## src/rtl/gfx_err_monitor_pkg.sv

```systemverilog
// Shared display width, channel-index type and counter-to-display mapping for gfx_err_monitor.
// Pure definitions: no state, no latency, no flow control.
package gfx_err_monitor_pkg;

  localparam int DISP_W   = 16;
  localparam int CH_IDX_W = 8;

  typedef logic [CH_IDX_W-1:0] ch_idx_t;

  // Callers zero-extend the counter to 64 bits, so narrow counters pass straight through.
  function automatic logic [DISP_W-1:0] to_disp16(input logic [63:0] cnt);
    logic [DISP_W-1:0] v;
    if (|cnt[63:DISP_W]) v = '1;
    else                 v = cnt[DISP_W-1:0];
    return v;
  endfunction

endpackage

```

## src/rtl/gfx_err_monitor_chan.sv

```systemverilog
// One saturating error counter; count visible one cycle after the event, no backpressure.
// GFX_ERR_MONITOR_EDGE_EN selects rising-edge events instead of level events.
module gfx_err_monitor_chan #(
  parameter int CNT_WIDTH = 16
) (
  input  logic                 clk,
  input  logic                 rst_n,
  input  logic                 err,
  input  logic                 clr,
  output logic [CNT_WIDTH-1:0] cnt,
  output logic                 sat,
  output logic                 evt
);

`ifdef GFX_ERR_MONITOR_EDGE_EN
  logic prev;

  // prev tracks the raw input even during clr so a held level is not recounted.
  always_ff @(posedge clk or negedge rst_n) begin
    if (!rst_n) prev <= 1'b0;
    else        prev <= err;
  end

  assign evt = err & ~prev;
`else
  assign evt = err;
`endif

  // The counter can only leave all-ones through clr, so this flag is sticky by construction.
  assign sat = &cnt;

  always_ff @(posedge clk or negedge rst_n) begin
    if (!rst_n) begin
      cnt <= '0;
    end else if (clr) begin
      cnt <= '0;
    end else if (evt && !sat) begin
      cnt <= cnt + CNT_WIDTH'(1);
    end
  end

endmodule

```

## src/rtl/gfx_err_monitor.sv

```systemverilog
// Error counter bank with a rotating 16-bit display; display lags a counted event by 2 cycles.
// No backpressure. GFX_ERR_MONITOR_EDGE_EN switches the channels to rising-edge events.
module gfx_err_monitor
  import gfx_err_monitor_pkg::*;
#(
  parameter int NUM_CH       = 2,
  parameter int CNT_WIDTH    = 16,
  parameter int DWELL_CYCLES = 25_000_000
) (
  input  logic                            clk,
  input  logic                            rst_n,
  input  logic [NUM_CH-1:0]               err_i,
  input  logic                            clr,
  input  logic                            disp_hold,
  output logic [($clog2(NUM_CH)|1)-1:0]   disp_ch,
  output logic [7:0]                      disp_hi,
  output logic [7:0]                      disp_lo,
  output logic [NUM_CH-1:0]               sat,
  output logic                            any_err
);

  localparam int                CH_W       = $clog2(NUM_CH) | 1;
  localparam int                DW_W       = $clog2(DWELL_CYCLES);
  localparam logic [DW_W-1:0]   DWELL_LAST = DW_W'(DWELL_CYCLES - 1);
  localparam ch_idx_t           CH_LAST    = ch_idx_t'(NUM_CH - 1);

  logic [CNT_WIDTH-1:0] cnt [NUM_CH];
  logic [NUM_CH-1:0]    evt;
  logic [DW_W-1:0]      dwell;
  ch_idx_t              ch_q;
  logic [CNT_WIDTH-1:0] sel_cnt;
  logic [DISP_W-1:0]    disp_q;

  for (genvar i = 0; i < NUM_CH; i++) begin : g_chan
    gfx_err_monitor_chan #(
      .CNT_WIDTH (CNT_WIDTH)
    ) u_chan (
      .clk   (clk),
      .rst_n (rst_n),
      .err   (err_i[i]),
      .clr   (clr),
      .cnt   (cnt[i]),
      .sat   (sat[i]),
      .evt   (evt[i])
    );
  end

  // Rotation deliberately ignores clr so the display cadence never jumps.
  always_ff @(posedge clk or negedge rst_n) begin
    if (!rst_n) begin
      dwell <= '0;
      ch_q  <= '0;
    end else if (!disp_hold) begin
      if (dwell == DWELL_LAST) begin
        dwell <= '0;
        ch_q  <= (ch_q == CH_LAST) ? '0 : ch_q + ch_idx_t'(1);
      end else begin
        dwell <= dwell + DW_W'(1);
      end
    end
  end

  always_comb begin
    sel_cnt = '0;
    for (int i = 0; i < NUM_CH; i++) begin
      if (ch_q == ch_idx_t'(i)) sel_cnt = cnt[i];
    end
  end

  always_ff @(posedge clk or negedge rst_n) begin
    if (!rst_n) disp_q <= '0;
    else        disp_q <= to_disp16(64'(sel_cnt));
  end

  // clr takes priority, so an event coinciding with clr never sets the flag.
  always_ff @(posedge clk or negedge rst_n) begin
    if (!rst_n)      any_err <= 1'b0;
    else if (clr)    any_err <= 1'b0;
    else if (|evt)   any_err <= 1'b1;
  end

  assign disp_ch = ch_q[CH_W-1:0];
  assign disp_hi = disp_q[15:8];
  assign disp_lo = disp_q[7:0];

endmodule

```

## config.mk

```make
export PLATFORM = ihp-sg13g2
export DESIGN_NAME = gfx_err_monitor
export DESIGN_NICKNAME = d
export VERILOG_FILES = /design/src/rtl/gfx_err_monitor_pkg.sv /design/src/rtl/gfx_err_monitor_chan.sv /design/src/rtl/gfx_err_monitor.sv
export SDC_FILE = /design/constraint.sdc
export NUM_CORES = 1
export LEC_CHECK = 0
export BUFFER_PORTS_ARGS = -buffer_cell sg13g2_buf_2
export CORE_MARGIN = 30
export CORE_UTILIZATION = 45
export DETAILED_ROUTE_END_ITERATION = 16
export PLACE_DENSITY = 0.61
export SKIP_CTS_REPAIR_TIMING = 1
export SLEW_MARGIN = 20
export SYNTH_ARGS = -nofsm -noshare
export SYNTH_HDL_FRONTEND = slang
export SYNTH_HIERARCHICAL = 1
export SYNTH_SLANG_ARGS = --single-unit
```

## constraint.sdc

```tcl
create_clock -name clk -period 3 [get_ports clk]
set_clock_uncertainty 0.15 [all_clocks]
set_input_delay 0.3 -clock clk [delete_from_list [all_inputs] [get_ports clk]]
set_output_delay 0.3 -clock clk [all_outputs]
set_load 0.005 [all_outputs]
```

## ihp-sg13g2_excerpts/config.mk

```make
# Some lines of ihp-sg13g2/config.mk
# The design's config.mk overrides what is set with ?=.
export DONT_USE_CELLS += \
sg13g2_lgcp_1 \
sg13g2_sighold \
sg13g2_slgcp_1 \
sg13g2_dfrbp_2
export MIN_ROUTING_LAYER    ?= Metal2
export MAX_ROUTING_LAYER    ?= Metal5
```

## ihp-sg13g2_excerpts/tech.lef

```lef
# Some lines of ihp-sg13g2/lef/sg13g2_tech.lef
LAYER Metal1
  TYPE ROUTING ;
  DIRECTION HORIZONTAL ;
  PITCH 0.42 ;
  WIDTH 0.16 ;
END Metal1
LAYER Metal2
  TYPE ROUTING ;
  DIRECTION VERTICAL ;
  PITCH 0.48 ;
  WIDTH 0.20 ;
END Metal2
LAYER Metal3
  TYPE ROUTING ;
  DIRECTION HORIZONTAL ;
  PITCH 0.42 ;
  WIDTH 0.20 ;
END Metal3
LAYER Metal4
  TYPE ROUTING ;
  DIRECTION VERTICAL ;
  PITCH 0.48 ;
  WIDTH 0.20 ;
END Metal4
LAYER Metal5
  TYPE ROUTING ;
  DIRECTION HORIZONTAL ;
  PITCH 0.42 ;
  WIDTH 0.20 ;
END Metal5
# Some lines of ihp-sg13g2/lef/sg13g2_stdcell.lef
SITE CoreSite
  CLASS CORE ;
  SIZE 0.48 BY 3.78 ;
END CoreSite
```

## ihp-sg13g2_excerpts/setRC.tcl

```tcl
# Some lines of ihp-sg13g2/setRC.tcl
# kohm/um and pF/um, for estimates until the routed wires are extracted.
set_layer_rc -layer Metal2 -resistance 2.53519E-03 -capacitance 1.69121E-04
set_layer_rc -layer Metal3 -resistance 1.54329E-03 -capacitance 1.82832E-04
set_layer_rc -layer Metal4 -resistance 6.31424E-04 -capacitance 1.66454E-04
set_layer_rc -layer Metal5 -resistance 6.84051E-04 -capacitance 8.57431E-05
set_wire_rc -signal -resistance 2.07259E-03 -capacitance 1.73072E-04
set_wire_rc -clock -resistance 2.48603E-03 -capacitance 1.44812E-04
```

## ihp-sg13g2_excerpts/cells.lib

```liberty
/* Parts of the Liberty data used for synthesis and timing (excerpt, values as in the source).
   Cells: for some kinds of gate, the type with the most total area after synthesis. Some cells of
   the worst setup path after layout are included. Delay tables are given for some arcs of that
   path. Further tables are examples, with their first few index points only. Everything else is
   left out. */
/* ihp-sg13g2/lib/sg13g2_stdcell_typ_1p20V_25C.lib */
library (sg13g2_stdcell_typ_1p20V_25C) {
  delay_model : table_lookup;
  capacitive_load_unit (1,pf);
  leakage_power_unit : "1pW";
  time_unit : "1ns";
  voltage_unit : "1V";
  nom_temperature : 25;
  nom_voltage : 1.2;
  operating_conditions (sg13g2_stdcell_typ_1p20V_25C) {
    process : 1;
    temperature : 25;
    voltage : 1.2;
  }
  power_lut_template (POWER_7x7ds1) {
    variable_1 : input_transition_time;
    variable_2 : total_output_net_capacitance;
  }
  lu_table_template (TIMING_DELAY_7x7ds1) {
    variable_1 : input_net_transition;
    variable_2 : total_output_net_capacitance;
  }
  power_lut_template (passive_POWER_7x1ds1) {
    variable_1 : input_transition_time;
  }
  cell (sg13g2_a21oi_1) {
    area : 9.072;
    cell_leakage_power : 114.477;
    pin (Y) {
      direction : "output";
      function : "!((A1*A2)+B1)";
    }
    pin (A1) {
      direction : "input";
      capacitance : 0.00301392;
      rise_capacitance : 0.00298592;
      fall_capacitance : 0.00304192;
    }
    pin (A2) {
      direction : "input";
      capacitance : 0.00304949;
      rise_capacitance : 0.00309582;
      fall_capacitance : 0.00300316;
    }
    pin (B1) {
      direction : "input";
      capacitance : 0.00287829;
      rise_capacitance : 0.0029488;
      fall_capacitance : 0.00280779;
    }
  }
  cell (sg13g2_and4_1) {
    area : 14.5152;
    pin (X) {
      direction : "output";
      function : "(A*B*C*D)";
      timing () {
        related_pin : "C";
        timing_sense : positive_unate;
        timing_type : combinational;
        cell_rise (TIMING_DELAY_7x7ds1) {
          index_1 ("0.0186, 0.0966, 0.174, 0.3294, 0.6408, 1.263, 2.5074");
          index_2 ("0.001, 0.0234, 0.039, 0.0648, 0.108, 0.18, 0.3");
          values ( \
            "0.135677, 0.218892, 0.264012, 0.336482, 0.456441, 0.65585, 0.988265", \
            "0.163985, 0.247489, 0.292928, 0.36531, 0.48539, 0.684994, 1.01794", \
            "0.185561, 0.270213, 0.315775, 0.388469, 0.508559, 0.708161, 1.04128", \
            "0.219531, 0.307341, 0.353256, 0.42628, 0.546785, 0.74646, 1.07889", \
            "0.270197, 0.363509, 0.410133, 0.483019, 0.603446, 0.803371, 1.13614", \
            "0.337828, 0.445484, 0.495133, 0.56716, 0.688023, 0.887675, 1.21953", \
            "0.431613, 0.562597, 0.6174, 0.694354, 0.817206, 1.01706, 1.35046" \
          );
        }
      }
    }
    pin (A) {
      direction : "input";
      capacitance : 0.00236977;
      rise_capacitance : 0.0023564;
      fall_capacitance : 0.00238314;
    }
    pin (B) {
      direction : "input";
      capacitance : 0.00249579;
      rise_capacitance : 0.00253026;
      fall_capacitance : 0.00246131;
    }
    pin (C) {
      direction : "input";
      capacitance : 0.00249119;
      rise_capacitance : 0.00253497;
      fall_capacitance : 0.00244741;
    }
    pin (D) {
      direction : "input";
      capacitance : 0.00249915;
      rise_capacitance : 0.00255237;
      fall_capacitance : 0.00244592;
    }
  }
  cell (sg13g2_buf_1) {
    area : 7.2576;
    pin (X) {
      direction : "output";
      function : "A";
      timing () {
        related_pin : "A";
        timing_sense : positive_unate;
        timing_type : combinational;
        cell_rise (TIMING_DELAY_7x7ds1) {
          index_1 ("0.0186, 0.0966, 0.174, 0.3294, 0.6408, 1.263, 2.5074");
          index_2 ("0.001, 0.0234, 0.039, 0.0648, 0.108, 0.18, 0.3");
          values ( \
            "0.0497009, 0.115315, 0.158891, 0.230819, 0.350969, 0.551218, 0.884669", \
            "0.0829743, 0.149228, 0.192875, 0.26469, 0.385024, 0.585176, 0.91895", \
            "0.103788, 0.170779, 0.214343, 0.286279, 0.406452, 0.606907, 0.940268", \
            "0.132908, 0.202704, 0.246186, 0.317797, 0.437829, 0.63809, 0.971759", \
            "0.172056, 0.249008, 0.292117, 0.363637, 0.483223, 0.683356, 1.01661", \
            "0.224761, 0.315172, 0.358203, 0.429152, 0.5489, 0.747993, 1.08054", \
            "0.295565, 0.406667, 0.45348, 0.525325, 0.64542, 0.845755, 1.1786" \
          );
        }
      }
    }
    pin (A) {
      direction : "input";
      capacitance : 0.00226339;
      rise_capacitance : 0.00229273;
      fall_capacitance : 0.00223405;
    }
  }
  cell (sg13g2_dfrbpq_1) {
    area : 48.9888;
    cell_leakage_power : 510.516;
    pin (Q) {
      direction : "output";
      function : "IQ";
    }
    pin (CLK) {
      direction : "input";
      capacitance : 0.00276968;
      rise_capacitance : 0.00296935;
      fall_capacitance : 0.00253673;
      internal_power () {
        rise_power (passive_POWER_7x1ds1) {
          index_1 ("0.0186, 0.0966, 0.174");
          values ( \
            "0.0110468, 0.0106605, 0.0106869" \
          );
        }
      }
    }
    pin (D) {
      direction : "input";
      capacitance : 0.00141962;
      rise_capacitance : 0.00140953;
      fall_capacitance : 0.00142972;
    }
    pin (RESET_B) {
      direction : "input";
      capacitance : 0.00508666;
      rise_capacitance : 0.00509659;
      fall_capacitance : 0.00507838;
    }
    ff (IQ,IQN) {
      clear : "RESET_B'";
      clocked_on : "CLK";
      next_state : "D";
    }
  }
  cell (sg13g2_nand4_1) {
    area : 10.8864;
    cell_leakage_power : 91.5718;
    pin (Y) {
      direction : "output";
      function : "!(A*B*C*D)";
    }
    pin (A) {
      direction : "input";
      capacitance : 0.00287103;
      rise_capacitance : 0.00290247;
      fall_capacitance : 0.00283958;
    }
    pin (B) {
      direction : "input";
      capacitance : 0.00301034;
      rise_capacitance : 0.00310698;
      fall_capacitance : 0.00291369;
    }
    pin (C) {
      direction : "input";
      capacitance : 0.00302907;
      rise_capacitance : 0.00313842;
      fall_capacitance : 0.00291972;
    }
    pin (D) {
      direction : "input";
      capacitance : 0.00299934;
      rise_capacitance : 0.00312127;
      fall_capacitance : 0.00287742;
    }
  }
  cell (sg13g2_nor2_1) {
    area : 7.2576;
    cell_leakage_power : 82.9235;
    pin (Y) {
      direction : "output";
      function : "!(A+B)";
      internal_power () {
        related_pin : "B";
        rise_power (POWER_7x7ds1) {
          index_1 ("0.0186, 0.0966");
          index_2 ("0.001, 0.0234");
          values ( \
            "0.00214703, 0.00254861", \
            "0.00206685, 0.00230515" \
          );
        }
      }
    }
    pin (A) {
      direction : "input";
      capacitance : 0.00304068;
      rise_capacitance : 0.00301218;
      fall_capacitance : 0.00306918;
    }
    pin (B) {
      direction : "input";
      capacitance : 0.00291906;
      rise_capacitance : 0.00299277;
      fall_capacitance : 0.00284534;
    }
  }
  cell (sg13g2_nor4_2) {
    area : 21.7728;
    pin (Y) {
      direction : "output";
      function : "!(A+B+C+D)";
      timing () {
        related_pin : "C";
        timing_sense : negative_unate;
        timing_type : combinational;
        cell_rise (TIMING_DELAY_7x7ds1) {
          index_1 ("0.0186, 0.0966, 0.174, 0.3294, 0.6408, 1.263, 2.5074");
          index_2 ("0.001, 0.0468, 0.078, 0.1296, 0.216, 0.36, 0.6");
          values ( \
            "0.0914896, 0.366506, 0.550948, 0.855455, 1.36546, 2.2153, 3.6316", \
            "0.115165, 0.392629, 0.577629, 0.883228, 1.39341, 2.24354, 3.6603", \
            "0.13108, 0.416917, 0.602156, 0.908036, 1.41844, 2.26848, 3.6865", \
            "0.153907, 0.466131, 0.653109, 0.959166, 1.47017, 2.32141, 3.73868", \
            "0.184139, 0.555214, 0.753106, 1.06475, 1.57717, 2.42881, 3.84633", \
            "0.230443, 0.693614, 0.92144, 1.25852, 1.78741, 2.64101, 4.05772", \
            "0.308915, 0.898428, 1.17894, 1.57503, 2.16212, 3.05847, 4.48963" \
          );
        }
      }
    }
    pin (A) {
      direction : "input";
      capacitance : 0.00575888;
      rise_capacitance : 0.00569235;
      fall_capacitance : 0.0058254;
    }
    pin (B) {
      direction : "input";
      capacitance : 0.00571716;
      rise_capacitance : 0.00569981;
      fall_capacitance : 0.0057345;
    }
    pin (C) {
      direction : "input";
      capacitance : 0.00567206;
      rise_capacitance : 0.00570015;
      fall_capacitance : 0.00564397;
    }
    pin (D) {
      direction : "input";
      capacitance : 0.00553397;
      rise_capacitance : 0.00571868;
      fall_capacitance : 0.00534926;
    }
  }
  cell (sg13g2_xnor2_1) {
    area : 14.5152;
    cell_leakage_power : 194.767;
    pin (Y) {
      direction : "output";
      function : "!(A^B)";
    }
    pin (A) {
      direction : "input";
      capacitance : 0.00562179;
      rise_capacitance : 0.00565498;
      fall_capacitance : 0.0055886;
    }
    pin (B) {
      direction : "input";
      capacitance : 0.00508831;
      rise_capacitance : 0.00510961;
      fall_capacitance : 0.00506701;
    }
  }
}
```

# == Yosys cells after proc, flatten, opt, wreduce, memory -nomap -nowiden ==
# Cells that the tools add are included.
# word_totals
reg_bits,82
input_bits,6
out_inout_bits,20
# op_classes
add_sub_neg,4
n_eq_ne,2
mux,10
bitwise_logic,1
n_reduce_logical,12
# op_table
op,count
$mux 16,6
$add 16x1->16 const B,2
$reduce_and 16->1,2
$add 25x1->25 const B,1
$eq 25x25->1 const B,1
$mux 25,1
$add 8x1->8 const B,1
$eq 8x1->1 const B,1
$logic_not 8->1,1
$mux 8,1
$reduce_bool 2->1,3
$logic_and 1x1->1,2
$logic_not 1->1,2
$mux 1,2
$reduce_and 2->1,1
$reduce_or 2->1,1
$not 1->1,1

# == Depth between registers and ports, before layout ==
# logic_depth
ltp_word,5
ltp_mapped,6
mapped_depth_nobuf,5

# == By module ==
# Netlist, hierarchy kept.
# modules_own_cells
module,n_inst,cells_each,area_each_um2,seq_area_each_um2
gfx_err_monitor,1,226,4229.4,2449.4
gfx_err_monitor_chan,2,93,1560.4,783.8

# == Least setup slack after synthesis ==
# Ideal clock, no wire load.
# synth_timing
path_type,input -> register
start,input port disp_hold
end,register ch_q[3]
setup_time_ns,0.123
t_arrival_ns,1.268
path_slack_ns,1.459
stages,6
n_path_buf,1
cell_sequence,nand3b_1 -> nor4_2 -> and4_1 -> buf_4 -> nand4_1 -> xnor2_1
# synth_between
elab_chain_cells,2
# synth_lines
item,line,rtl
"start, declared",gfx_err_monitor.sv:14,"input logic disp_hold,"
$not 1->1 (no source line),--,
$reduce_and 2->1 (no source line),--,
"end signal, assigned",gfx_err_monitor.sv:56,ch_q <= (ch_q == CH_LAST) ? '0 : ch_q + ch_idx_t'(1);
"end, declared",gfx_err_monitor.sv:30,ch_idx_t ch_q;
# No other way between the ends.
# A chain may end at the register's enable or synchronous reset.

# == Final worst setup path ==
# layout_timing
start,input port disp_hold
end,register ch_q[1]
# Same word-level chain as after synthesis.

# == The excerpt's cells in the synthesized netlist ==
# synth_cell_usage
cell,count,total_area_um2
dfrbpq_1,82,4017.1
nor2_1,44,319.3
nand4_1,29,315.7
a21oi_1,33,299.4
xnor2_1,17,246.8
nor4_2,6,130.6
buf_1,13,94.3
and4_1,4,58.1
types not in the excerpt (22),184,1868.8
total,412,7350.1

# == Cell delays on the worst setup path of the routed design ==
# With extracted wires. A load is pins plus wire; the timer also models wire resistance, so a delay can differ from the table's value at that load.
# layout_launch
path_type,input -> register
input_arrival_ns,0.3000
# layout_path_arcs
cell,arc,edges,wire_delay_in_ns,input_slew_ns,load_cap_pF,cell_delay_ns,t_out_ns
dlygate4sd3_1,A->X,fall->fall,0.0001,0.0002,0.0058,0.3656,0.6656
buf_2,A->X,fall->fall,0.0001,0.0446,0.0133,0.0898,0.7555
nand3b_1,A_N->Y,fall->fall,0.0001,0.0332,0.0296,0.2568,1.0124
nor4_2,C->Y,fall->rise,0.0005,0.2613,0.0237,0.2925,1.3054
and4_1,C->X,rise->rise,0.0004,0.2655,0.0314,0.3153,1.6210
buf_1,A->X,rise->rise,0.0003,0.1457,0.0336,0.1911,1.8124
nand2_1,B->Y,rise->fall,0.0005,0.1429,0.0066,0.0974,1.9102
mux2_1,S->X,fall->rise,0.0001,0.0639,0.0042,0.1449,2.0552
# layout_capture
t_arrival_ns,2.0552
required_time_ns,3.0664
path_slack_ns,1.0111

==> qor.txt <==
Outcome - finished with violations
Failing checks - max-fanout violations
Slew headroom - 85.2%
Max VDD drop - 4.33 mV
Minimum clock period - 1990 ps
Achievable Freq - 503 MHz
Area contributors post-synth - dfrbpq_1 55%, nor2_1 4.3%, nand4_1 4.3%
Worst Setup Slack, final - 1010 ps
Inst Count DP - 450
Flop2flop setup slack - 1230 ps
Setup TNS - 0 ps
Slew Limit Fails - 0
Largest net degree at the start of global routing - 17
Cell Area, Synth - 7350 um^2
Core footprint - 15900 um^2
Non-Filler Instances - 483
CTS max path bufs - 2
Cells after Synth - 412
Post-layout net count - 477
Crit path from - disp_hold
Max-fanout violation count - 1
Cell area after layout - 8140 um^2
Die height - 188 um
Avg Cell Area, Syn - 17.8 um^2
Crit path DAT - 2060 ps
Final setup fails - 0
TritonRoute pass-1 iters - 4
Top-count cell post-synth - dfrbpq_1
Remaining Overflow, GRT - 0
Number of global-route vias before repair - 3096
Top cell type's share of synthesized area - 54.7%
Critical Path End Type - flop
Global-route wire length before repair - 19.3 mm
CTS tree - done
Highest metal layer with signal wires - Metal5
CP max FO - 7
Iter 0 DRT Violations - 146
Worst path required time - 3070 ps
Port buffer count - 25
R2R Path End - ch_q[1]
Area delta synth->final - 10.8%
CP startpoint kind - input port
Drt total wl - 12.1 mm
Die X - 188 um
Top cells by count, synth - 82 x dfrbpq_1, 44 x nor2_1, 33 x a21oi_1
Gr usage total - 4.65%
Sequential-to-total area share from yosys stat - 54.7%
CTS clk-pin slew, worst paths - 30 ps
Synth Warn # - 5
HP Class - in -> async
Leakage - 0.525 uW
Max-cap check violation count - 0
Metal3 WL - 5.44 mm
H-tree levels - 4
Dominant cell type by area after synthesis - dfrbpq_1
Remaining DRCs - 0
Total Power - 2380 uW
Pwr Density - 292 nW/um^2
Reg2Reg Launch Point - dwell[0]
RSZ-0062 raised after global routing - false
Final Cycle Share - 66.3%
Syn nets - 418
WL Metal4 - 154 um
CP Cell Sequence - dlygate4sd3_1 > buf_2 > nand3b_1 > nor4_2 > and4_1 > buf_1 > nand2_1 > mux2_1
Total placed instance area - 7640 um^2
Final Hold Violating Endpoints - 0
Post-DP HPWL - 9.00 mm
Pre-CTS setup slack - 1060 ps
Routed via count - 3139
Wl on Metal2 - 6.50 mm
Worst Tran Pin Value - 370 ps
Ant. Diodes - 0
Antenna violations before repair - 0
Routed WL per cell - 25.0 um
Placer congestion estimate - 0.486
Total clock sinks - 82
Initial Util - 46.3%
Slowest-stage cell, CP - dlygate4sd3_1
IO Count - 26
Antenna-violating nets left - 0
Die area - 35300 um^2
Distinct cells, synth - 30
Tap cells - 0
Kind of critical path - in -> reg
Slowest stage delay, CP - 370 ps
Synth Register Bits - 82
Root buf cell - buf_4
Share of cells above drive strength 1 - 11.2%
Row count - 33
CTS buffer count - 17
Worst reg2reg path depth - 6
Worst skew pair latency - 330 ps
Critical path endpoint - ch_q[1]
Drt via density - 6.50
Filler cells - 884
Main flop type after synthesis - dfrbpq_1
cell usage in the layout (no fill, tap or decap):
master / n
nor4_2: 6
xnor2_1: 17
nand3_1: 22
dfrbpq_1: 82
a221oi_1: 8
a21oi_1: 33
and4_1: 4
and2_1: 13
nand2b_1: 2
nor2b_2: 2
nor3_1: 9
nor3_2: 4
nand2_1: 19
nand4_1: 29
or4_1: 2
nor2b_1: 23
nand3b_1: 6
buf_4: 1
or3_1: 8
mux2_1: 5
buf_8: 16
dlygate4sd3_1: 2
nor4_1: 6
buf_1: 31
o21ai_1: 14
nor2_1: 44
inv_1: 33
buf_2: 25
and3_1: 2
a21o_1: 2
xor2_1: 13
cells by family (layout without fill, tap and decap cells):
group / after synthesis / count (layout) / share of synthesized area [%]
and+or+nand+nor: 201 / 201 / 26.9
muxes: 5 / 5 / 1.23
DFF: 82 / 82 / 54.7
buffers and inverters: 37 / 108 / 3.58
xor gates and xnor gates: 30 / 30 / 5.92
AOI/OAI and AO/OA: 57 / 57 / 7.73
area by class of cell:
cell class | count | area, um^2 | share of cell area (%)
multi-input cells | 293 | 3070 | 37.7
inverters | 19 | 103 | 1.27
clock inverters | 14 | 76.2 | 0.936
repair buffers | 58 | 484 | 5.95
clock buffers | 17 | 392 | 4.81
flip-flops and latches | 82 | 4020 | 49.3
critical path: cells and delay by family:
kind,cells,cell delay [ps]
and+or+nand+nor,4,970
muxes,1,140
buffers and inverters,3,650
sequential cells by signal, indices dropped and copies added (netlist names):
name and count:
any_err 1, ch_q 8, disp_q 16, dwell 25
g_chan.u_chan/cnt 32
per-layer routing:
metal   up-vias  track usage (%)
Metal1     1641                -
Metal2     1458             11.4
Metal3       37             7.60
Metal4        3                0
Metal5        -                0
report_power, final:
| group | switching (uW) | internal [uW] | total (uW) |
|---|---|---|---|
| clock | 294 | 416 | 710 |
| sequential | 27.1 | 1550 | 1580 |
| combinational | 54.5 | 38.5 | 93.0 |
metrics by stage:
stage | hold WS (ps) | utilization [%]
final | 50.1 | 51.3
after global routing | 36.6 | 51.3
after CTS | -36.2 | 51.1
after detailed placement | 125 | 48.2
after global placement | 120 | 48.2
after floorplan | 110 | -
worst min path at each step:
stage                     end  slack, ps  cells after the start
global route        disp_q[0]         40                      1
global placement     dwell[4]        120                      1
finish              disp_q[0]         50                      1
floorplan             ch_q[7]        110                      1
CTS                  dwell[0]        -40                      2
detailed placement    ch_q[7]        130                      1
No activity file was read; power rests on OpenSTA's default activity.
